File: src/rtl/mem_access_unit.sv
// Load/store initiator between the CPU memory stage and a word-wide data memory.
// Accepts one request at a time. Sub-word stores are done as read-modify-write.
module mem_access_unit #(
  parameter int ADDR_W = 14
) (
  input  logic        clk,
  input  logic        reset,
  input  logic        req_valid,
  output logic        req_ready,
  input  logic [2:0]  req_op,
  input  logic [31:0] req_addr,
  input  logic [31:0] req_wdata,
  output logic        resp_valid,
  output logic [31:0] resp_rdata,
  output logic        resp_err,
  output logic [31:0] mem_addr,
  output logic        mem_we,
  output logic [31:0] mem_wdata,
  input  logic [31:0] mem_rdata
);

  localparam logic [2:0] OP_LW  = 3'd0;
  localparam logic [2:0] OP_LH  = 3'd1;
  localparam logic [2:0] OP_LHU = 3'd2;
  localparam logic [2:0] OP_LB  = 3'd3;
  localparam logic [2:0] OP_LBU = 3'd4;
  localparam logic [2:0] OP_SW  = 3'd5;
  localparam logic [2:0] OP_SH  = 3'd6;
  localparam logic [2:0] OP_SB  = 3'd7;

  typedef enum logic [1:0] {IDLE, READ, WRITE, RESP} state_t;

  state_t      state_q, state_d;
  logic [2:0]  op_q, op_d;
  logic [31:0] addr_q, addr_d;
  logic [31:0] wdata_q, wdata_d;
  logic [31:0] rdata_q, rdata_d;
  logic [31:0] merge_q, merge_d;
  logic        err_q, err_d;
  logic        is_load_q;

  assign is_load_q = (op_q < OP_SW);

  function automatic logic misaligned(input logic [2:0] op, input logic [1:0] a);
    case (op)
      OP_LW, OP_SW:         return a != 2'b00;
      OP_LH, OP_LHU, OP_SH: return a[0];
      default:              return 1'b0;
    endcase
  endfunction

  function automatic logic [31:0] load_ext(input logic [2:0] op, input logic [1:0] a,
                                           input logic [31:0] w);
    logic [31:0] shifted;
    logic [15:0] half_v;
    logic [7:0]  byte_v;
    shifted = w >> {a, 3'b000};
    byte_v  = shifted[7:0];
    half_v  = a[1] ? w[31:16] : w[15:0];
    case (op)
      OP_LW:   return w;
      OP_LH:   return {{16{half_v[15]}}, half_v};
      OP_LHU:  return {16'h0000, half_v};
      OP_LB:   return {{24{byte_v[7]}}, byte_v};
      OP_LBU:  return {24'h000000, byte_v};
      default: return 32'h0;
    endcase
  endfunction

  function automatic logic [31:0] merge_word(input logic [2:0] op, input logic [1:0] a,
                                             input logic [31:0] old, input logic [31:0] wd);
    logic [31:0] res;
    res = old;
    case (op)
      OP_SW: res = wd;
      OP_SH: if (a[1]) res[31:16] = wd[15:0];
             else      res[15:0]  = wd[15:0];
      OP_SB: res[{a, 3'b000} +: 8] = wd[7:0];
      default: res = old;
    endcase
    return res;
  endfunction

  always_ff @(posedge clk or posedge reset) begin
    if (reset) begin
      state_q <= IDLE;
      op_q    <= 3'd0;
      addr_q  <= 32'h0;
      wdata_q <= 32'h0;
      rdata_q <= 32'h0;
      merge_q <= 32'h0;
      err_q   <= 1'b0;
    end else begin
      state_q <= state_d;
      op_q    <= op_d;
      addr_q  <= addr_d;
      wdata_q <= wdata_d;
      rdata_q <= rdata_d;
      merge_q <= merge_d;
      err_q   <= err_d;
    end
  end

  // Misaligned requests skip memory entirely; sw needs no read, sh/sb read first.
  always_comb begin
    state_d = state_q;
    case (state_q)
      IDLE: begin
        if (req_valid) begin
          if (misaligned(req_op, req_addr[1:0])) state_d = RESP;
          else if (req_op == OP_SW)              state_d = WRITE;
          else                                   state_d = READ;
        end
      end
      READ:    state_d = is_load_q ? RESP : WRITE;
      WRITE:   state_d = RESP;
      RESP:    state_d = IDLE;
      default: state_d = IDLE;
    endcase
  end

  always_comb begin
    op_d    = op_q;
    addr_d  = addr_q;
    wdata_d = wdata_q;
    rdata_d = rdata_q;
    merge_d = merge_q;
    err_d   = err_q;
    if (state_q == IDLE && req_valid) begin
      op_d    = req_op;
      addr_d  = req_addr;
      wdata_d = req_wdata;
      rdata_d = 32'h0;
      err_d   = misaligned(req_op, req_addr[1:0]);
    end else if (state_q == READ) begin
      if (is_load_q) rdata_d = load_ext(op_q, addr_q[1:0], mem_rdata);
      else           merge_d = mem_rdata;
    end
  end

  always_comb begin
    req_ready  = (state_q == IDLE);
    resp_valid = (state_q == RESP);
    resp_err   = 1'b0;
    resp_rdata = 32'h0;
    mem_addr   = 32'h0;
    mem_we     = 1'b0;
    mem_wdata  = 32'h0;
    if (state_q == RESP) begin
      resp_err = err_q;
      if (is_load_q && !err_q) resp_rdata = rdata_q;
    end
    if (state_q == READ || state_q == WRITE)
      mem_addr = {addr_q[31:ADDR_W], addr_q[ADDR_W-1:2], 2'b00};
    if (state_q == WRITE) begin
      // Gated with reset so a write cannot slip through while reset is asserted.
      mem_we    = !reset;
      mem_wdata = merge_word(op_q, addr_q[1:0], merge_q, wdata_q);
    end
  end

endmodule

File: config.mk
export PLATFORM = ihp-sg13g2
export DESIGN_NAME = mem_access_unit
export DESIGN_NICKNAME = d
export VERILOG_FILES = /design/src/rtl/mem_access_unit.sv
export SDC_FILE = /design/constraint.sdc
export NUM_CORES = 1
export LEC_CHECK = 0
export ABC_CLOCK_PERIOD_IN_PS = 4700
export BUFFER_PORTS_ARGS = -buffer_cell sg13g2_buf_2
export CORE_MARGIN = 25
export CORE_UTILIZATION = 40
export DETAILED_ROUTE_END_ITERATION = 10
export PLACE_DENSITY = 0.66
export SETUP_SLACK_MARGIN = 0.5
export SKIP_LAST_GASP = 1
export SLEW_MARGIN = 30
export SYNTH_ARGS = -nofsm -noshare
export SYNTH_HDL_FRONTEND = slang
export SYNTH_SLANG_ARGS = --single-unit
File: constraint.sdc
create_clock -name clk -period 4.7 [get_ports clk]
set_input_delay 0.705 -clock clk [delete_from_list [all_inputs] [get_ports clk]]
set_output_delay 0.705 -clock clk [all_outputs]
set_load 0.02 [all_outputs]
After elaboration in Yosys (flattened, before gate mapping). Cells that the tools add are included.

Bitwise operators: 2. Multiplexer cells: 23. Add/subtract/negate cells: 1. $lt $le $gt $ge: 1. Shift operators: 3. Reductions and logical operators: 15. Equal/unequal tests: 15.

Operators by type and width (number): two-way mux 32 bit (7); one-hot mux 32 bit (5 select lines) (1); one-hot mux 32 bit (3 select lines) (1); two-way mux 16 bit (3); bitwise mux 32 bit (1); variable shift 8 x 7 -> 32 bit (first input constant) (1); indexed part select 8 x 7 -> 32 bit (1); >> shifter 32 x 5 -> 8 bit (1); == test 3 bit (second input constant) (6); == test 3 x 2 -> 1 bit (second input constant) (3); one-hot mux 2 bit (4 select lines) (1); negator 5 -> 7 bit (1); == test 3 x 1 -> 1 bit (second input constant) (2); zero test 3 bit (2); two-way mux 2 bit (3); nonzero test 2 bit (3); two-way mux 1 bit (5); == test 2 bit (second input constant) (2); less-than comparator 3 bit (second input constant) (1); AND reduction 3 bit (1); OR reduction 3 bit (1); == test 2 x 1 -> 1 bit (second input constant) (1); logical AND 1 bit (2); zero test 1 bit (2); other kinds (7) (8).

Output and inout bits: 100. Logic and storage cells: 67. Input port bits: 102. Bits in registers: 134.

Depth between registers and ports, before layout. Gate-level depths: netlist (run 1).

Depth after elaboration: 8. Mapped depth: 9. Depth with buffers taken out: 5.

Worst setup path before layout (run 1). No wires, ideal clock.

Kind: flip-flop to output port. Start point: reg op_q[0]. End point: out mem_wdata[29]. Arrival: 974 ps. Cell stages (with the launch flop): 9. Data required time: 3995 ps. Buffers on the path: 4. Slack: 3021 ps. Cells stage by stage: dfrbpq_1 > buf_8 > nor2b_1 > buf_2 > and2_1 > buf_4 > buf_8 > a221oi_1 > a21oi_1.

Cells in the longest elaborated chain, start to end: 3. Elaborated cells between the ends (all ways): 5. Classes of those cells: eq/ne (3); mux (2).

Ends and longest elaborated chain: from (decl) (RTL line 34) `logic [2:0] op_q, op_d;`; from (signal assigned) (RTL line 95) `op_q <= op_d;`; == test 3 bit (RTL line 74) `case (op)`; one-hot mux 32 bit (3 select lines) * (RTL line 74); two-way mux 32 bit * (RTL line 155) `if (state_q == WRITE) begin`; to (decl) (RTL line 18) `output logic [31:0] mem_wdata,`.

Every way passes the cells marked *; elsewhere a longest branch is shown, timed or not.

Worst setup path after layout (run 1).
Start point: reg op_q[1]. End point: out mem_wdata[31].

The elaborated chain is that of the path after synthesis.

==> results.cfg, run 1 <==
[status]
status = finished with violations
violations = max-fanout violations

[grt]
grt_max_degree = 17
gr-total-overflow = 0
grt_pass1_wl_mm = 48.80
antenna_found_initial = 0
track_usage = 0.08532
grt_pass1_vias = 6498

[timing]
fin_crit_ps = 2534
fmax_mhz = 394.7
drv_fanout = 1
finalClockSkew_ps = 8.789
final-setup-viol-count = 0
tns_ps = 0
finalCritPeriodShare = 0.5391
hold_violations = 0
maxSlewViolCount = 0
slew_headroom = 0.8371
holdWs_ps = 294.1
rsz0062_at_grt = no
worst_slew_pin_slew_ps = 408.4

[detailed_routing]
drc = 0
wl_metal3_mm = 16.06
drtPass1Iterations = 5
wl_metal2_mm = 16.03
routedWlPerCell_um = 34.42
drt-vias-per-instance = 6.122
num_vias = 5981
first_iter_violations = 409
wl_metal4_mm = 1.540
routed_wl_mm = 33.63
drtAntennaViolNets = 0

[logic_synthesis]
synth_area_per_cell_um2 = 18.38
synth_area_um2 = 12850
ys_top_cells_by_area = dfrbpq_1 (51%), mux2_1 (15%), and2_1 (5.9%)
synth_common_cells = dfrbpq_1 (134), mux2_1 (107), nand2_1 (99), and2_1 (84), a21oi_1 (59)
yosysTopAreaCell = dfrbpq_1
synth.most_common_cell = dfrbpq_1
yosysSeqAreaShare = 0.5111
synth_warnings = 1
synth_seq_cells = 134
synth_top_area_share = 0.5111
yosysUniqueCellTypes = 33
netlist_instances = 699
synth_flop_cell = dfrbpq_1

[clock_tree]
postCtsHoldBufs = 0
path_clk_slew_ps = 30
clock_latency_ps = 370
cts_tree = done
post_cts.repair.setup_buffers = 0
cts_root_buf = buf_8
cts_resized = 0
cts_sinks = 134
cts-buffers-inserted = 49
htreeDepth = 5
clockBufferDepth = 3

[die]
die-area_um2 = 52530
core_um2 = 31720
tapCellCount = 0
num_rows = 47
die_w_um = 229.2
initial_core_util = 0.4049
die_h_um = 229.2
pin_count = 202

[worst_setup_path]
worst_setup_path_end_kind = primary output
worstRegToRegCells = 8
worstSetupStartpoint = op_q[1]$_DFFE_PP0P_
timing.rr.start = op_q[1]$_DFFE_PP0P_
worst_setup_path_start_kind = register
endpoint = mem_wdata[31]
worstPathMaxFanout = 8
crit_type = reg -> out
cp.arrival_ps = 1830
rr_endpoint = rdata_q[1]$_DFFE_PP0P_
required_ps = 3990
rrSetupSlack_ps = 2920

[power_and_ir_drop]
power_density_nw_per_um2 = 371.1
peakVddDrop_v = 0.005994
leakagePower_nw = 1095

[placement]
place_congestion = 0.5754
io_buffers = 199
hpwlAfterDp_mm = 27.00
place_area_um2 = 14580

[layout]
fillerInstances = 1778
num_antenna_cells = 0
drive_above_1_share = 0.2764
fin_area_um2 = 16120
fin_nets = 1075
area_growth_pct = 25.49

[run]
max-cap-violations = 0

[min_path]
hp-class = reg -> reg
how the worst min path moves through the flow:
| stage | from | endpoint | slack (ps) | cells after the start |
|---|---|---|---|---|
| finish | rdata_q[26]$_DFFE_PP0P_ | rdata_q[26]$_DFFE_PP0P_ | 290 | 2 |
| global route | rdata_q[1]$_DFFE_PP0P_ | rdata_q[1]$_DFFE_PP0P_ | 310 | 2 |
| CTS | rdata_q[19]$_DFFE_PP0P_ | rdata_q[19]$_DFFE_PP0P_ | 300 | 2 |
| detailed placement | rdata_q[30]$_DFFE_PP0P_ | rdata_q[30]$_DFFE_PP0P_ | 290 | 2 |
| global placement | rdata_q[28]$_DFFE_PP0P_ | rdata_q[28]$_DFFE_PP0P_ | 280 | 2 |
| floorplan | err_q$_DFFE_PP0P_ | err_q$_DFFE_PP0P_ | 270 | 2 |
cell type report:
class                      count  area [µm²]  area share
sequential                   134        6565      0.4072
multi-input combinational    500        5576      0.3459
timing repair buffer         279        2386      0.1480
clock buffer                  49        1504     0.09330
inverter                       7       43.55    0.002701
clock inverter                 6       32.66    0.002026
tie                            2       14.52   0.0009004
placed cells by master (no fill, tap or decap), drive strengths merged, types with 2 or more instances in the layout:
cell type  netlist  layout
buf             57     328
dfrbpq         134     134
mux2           107     107
nand2          101     101
and2            84      84
a21oi           63      63
a22oi           35      35
o21ai           32      32
nor2            25      25
a221oi          16      16
inv              7      13
nor2b            9       9
nand3            7       7
a21o             5       5
nand2b           4       4
nor3             4       4
or2              2       2
tielo            1       2
and3             2       2
logic make-up after synthesis:
logic type,synth area share
multiplexers,0.1541
AO/OA/AOI/OAI,0.1214
buffers and inverters,0.05438
other,0.0005650
flip-flops,0.5111
AND/OR/NAND/NOR,0.1585
flip-flops by register name, summed over array words and instances, names as in the netlist:
signal / cells
addr_q: 32
err_q: 1
merge_q: 32
op_q: 3
rdata_q: 32
state_q: 2
wdata_q: 32
power breakdown:
| part | internal, mW | switching, mW |
|---|---|---|
| registers | 2.35 | 0.272 |
| clock network | 1.01 | 0.431 |
| logic | 0.852 | 1.07 |
| total | 4.21 | 1.77 |
per-layer routing:
layer | GRT usage | vias up | share of wire
Metal5 | 0 | - | 0
Metal4 | 0.003119 | 0 | 0.046
Metal3 | 0.1456 | 172 | 0.48
Metal2 | 0.1978 | 2723 | 0.48
Metal1 | - | 3086 | -
worst max-delay path: stages, from the launching register on:
cell	delay, ps
dfrbpq_1	220
buf_1	170
buf_1	170
nand3_1	170
nor3_2	270
and2_1	170
a221oi_1	50
a21oi_1	110
buf_2	130
through the flow:
| stage | setup WS (ps) | utilization | total power [mW] | cells |
|---|---|---|---|---|
| 5_1_grt | 2021 | 0.5082 | 6.284 | 977 |
| 2_1_floorplan | 1498 | - | 3.950 | 700 |
| 6_report | 2166 | 0.5082 | 5.983 | 977 |
| 4_1_cts | 2190 | 0.5082 | 6.005 | 977 |
| 3_5_place_dp | 2551 | 0.4597 | 4.550 | 922 |
| 3_3_place_gp | 2571 | 0.4597 | 4.531 | 922 |
Note: power is estimated with default switching activity, not from simulation.
==> run 2, diff against run 1 <==
- ABC_CLOCK_PERIOD_IN_PS: 4700 -> 2200
- PLACE_DENSITY: 0.66 -> 0.69
- clock period: 4.7 -> 2.2 ns (I/O delays scaled with it)
==> run 2 against run 1 <==
Against the previous run:
- the run still ends with max-fanout violations unresolved
- power rose by 130%
- register-to-register slack got worse by 2300 ps
- core utilization rose by 3.4 points
- routed wire length rose by 4.4%
- count of clock-buffer cells in the layout stayed put
- via count increased by 2.4%
- final area increased by 6.8%
- hold slack worse by 150 ps
- global-route usage rose by 0.26 points
- setup slack lost 1700 ps
- largest cell class unchanged
==> results.cfg, run 2 (synthesis results as in run 1) <==
[status]
status = finished with violations
violations = max-fanout violations

[worst_setup_path]
worst_setup_path_end_kind = primary output
required_ps = 1870
worst_setup_path_start_kind = register
crit_type = reg -> out
cp.arrival_ps = 1420
worstPathMaxFanout = 8

[layout]
layout_commonest_cell = buf_2
drive_above_1_share = 0.3379
fin_area_um2 = 17210
fillerInstances = 1720
final_cell_mix = buf_2 (186), dfrbpq_1 (127), mux2_1 (107)
seq_area_um2 = 6577
area_growth_pct = 33.97
multiInputGateArea_um2 = 5704
fin_nets = 1116
num_antenna_cells = 0

[power_and_ir_drop]
power.switching_mw = 4.004
leakagePower_nw = 1057
switching_share = 0.2942
seq_power_share = 0.413
power_frac_clock = 0.225
pwr-share-comb = 0.362
intPower_mw = 9.606
power_density_nw_per_um2 = 790.9
peakVddDrop_v = 0.02199

[placement]
place_congestion = 0.5716
io_buffers = 199
hpwlAfterDp_mm = 27.61
place_area_um2 = 14600

[grt]
track_usage = 0.08791
grt_pass1_vias = 6515
gr-total-overflow = 0
grt_max_degree = 17
grt_pass1_wl_mm = 50.04
antenna_found_initial = 0

[clock_tree]
cts-buffers-inserted = 49
clockBufferDepth = 3
htreeDepth = 5
cts_sinks = 134
path_clk_slew_ps = 30
clock_latency_ps = 370
cts_root_buf = buf_8
cts_tree = done

[die]
num_rows = 47
tapCellCount = 0
die_h_um = 229.2
initial_core_util = 0.4049
die-area_um2 = 52530
pin_count = 202
core_um2 = 31720
die_w_um = 229.2

[timing]
rsz0062_at_grt = yes
drv_fanout = 1
final-setup-viol-count = 0
maxSlewViolCount = 0
fmax_mhz = 572.9
tns_ps = 0
worst_slew_pin_slew_ps = 422.1
finalCritPeriodShare = 0.7934
fin_crit_ps = 1745
finalClockSkew_ps = 8.740
hold_violations = 0
slew_headroom = 0.8317

[run]
max-cap-violations = 0

[detailed_routing]
drtAntennaViolNets = 0
drtPass1Iterations = 4
drc = 0
first_iter_violations = 335
routed_wl_mm = 35.12
drt-vias-per-instance = 6.017
num_vias = 6125
routedWlPerCell_um = 34.50

[min_path]
hp-class = in -> reg
[run 2: cell types whose count changed in the layout (fill, tap and decap cells not counted), moves of 9 or more]
cell and change:
buf_1 +10, nand2_2 +18, a21oi_2 +9, a21oi_1 -9, nand2_1 -18, buf_2 -13, buf_8 +38
[run 2: path summary, 6_finish.rpt]
kind	startpoint	to	slack, ps	cells past startpoint
max	op_q[1]$_DFFE_PP0P_	mem_wdata[5]	450	8
min	req_wdata[12]	wdata_q[12]$_DFFE_PP0P_	150	2
max reg2reg	op_q[1]$_DFFE_PP0P_	rdata_q[0]$_DFFE_PP0P_	660	8
min reg2reg	rdata_q[20]$_DFFE_PP0P_	rdata_q[20]$_DFFE_PP0P_	300	2
max in group asynchronous	reset	rdata_q[12]$_DFFE_PP0P_	1350	5
min in group asynchronous	reset	wdata_q[30]$_DFFE_PP0P_	200	2
[run 2: metrics by stage]
stage,power [mW],instances,util,hold slack (ps),setup slack (ps)
after global placement,9.690,922,0.4604,284.7,539.1
after floorplan,8.414,700,-,269.3,895.6
final,13.61,1018,0.5425,148.9,454.5
after global routing,14.26,1018,0.5425,113.0,372.6
after CTS,13.10,1003,0.5220,122.4,449.4
after detailed placement,9.743,922,0.4604,288.7,544.0
[run 2: cell type report]
| cell class | instances | area share |
|---|---|---|
| Sequential cell | 134 | 0.3822 |
| Clock inverter | 6 | 0.001898 |
| Tie cell | 2 | 0.0008434 |
| Timing Repair Buffer | 320 | 0.1931 |
| Clock buffer | 49 | 0.08740 |
| Multi-Input combinational cell | 500 | 0.3315 |
| Inverter | 7 | 0.003057 |
[run 2: worst max-delay path, stage by stage, from the launching register on]
cell      delay [ps]
dfrbpq_2         210
buf_8             90
o21ai_1          200
buf_1            150
a21oi_2           40
buf_8            100
nand2_1           70
a21oi_2           80
buf_8             90
[run 2: timing repair]
item                                   CTS  global route
setup endpoints to repair               90            79
endpoints found under the hold margin    0             0
setup buffers                           26            15
pin swaps                               12            29
gates resized for setup                 43            64
hold buffers                             0             0
[run 2: power by group through the flow]
stage / Sequential (mW) / Combinational, mW / Clock (mW)
final: 5.62 / 4.93 / 3.06
after global routing: 5.73 / 5.32 / 3.20
after CTS: 5.61 / 4.40 / 3.08
after detailed placement: 5.63 / 4.11 / 0
after global placement: 5.64 / 4.05 / 0
after floorplan: 5.33 / 3.09 / 0
[run 2: per-layer routing]
metal	track usage	routed length, µm	vias to the layer above
Metal1	-	-	3182
Metal3	0.1473	16410	148
Metal2	0.2076	17490	2795
Metal4	0.002782	1217	0
Metal5	0	0	-
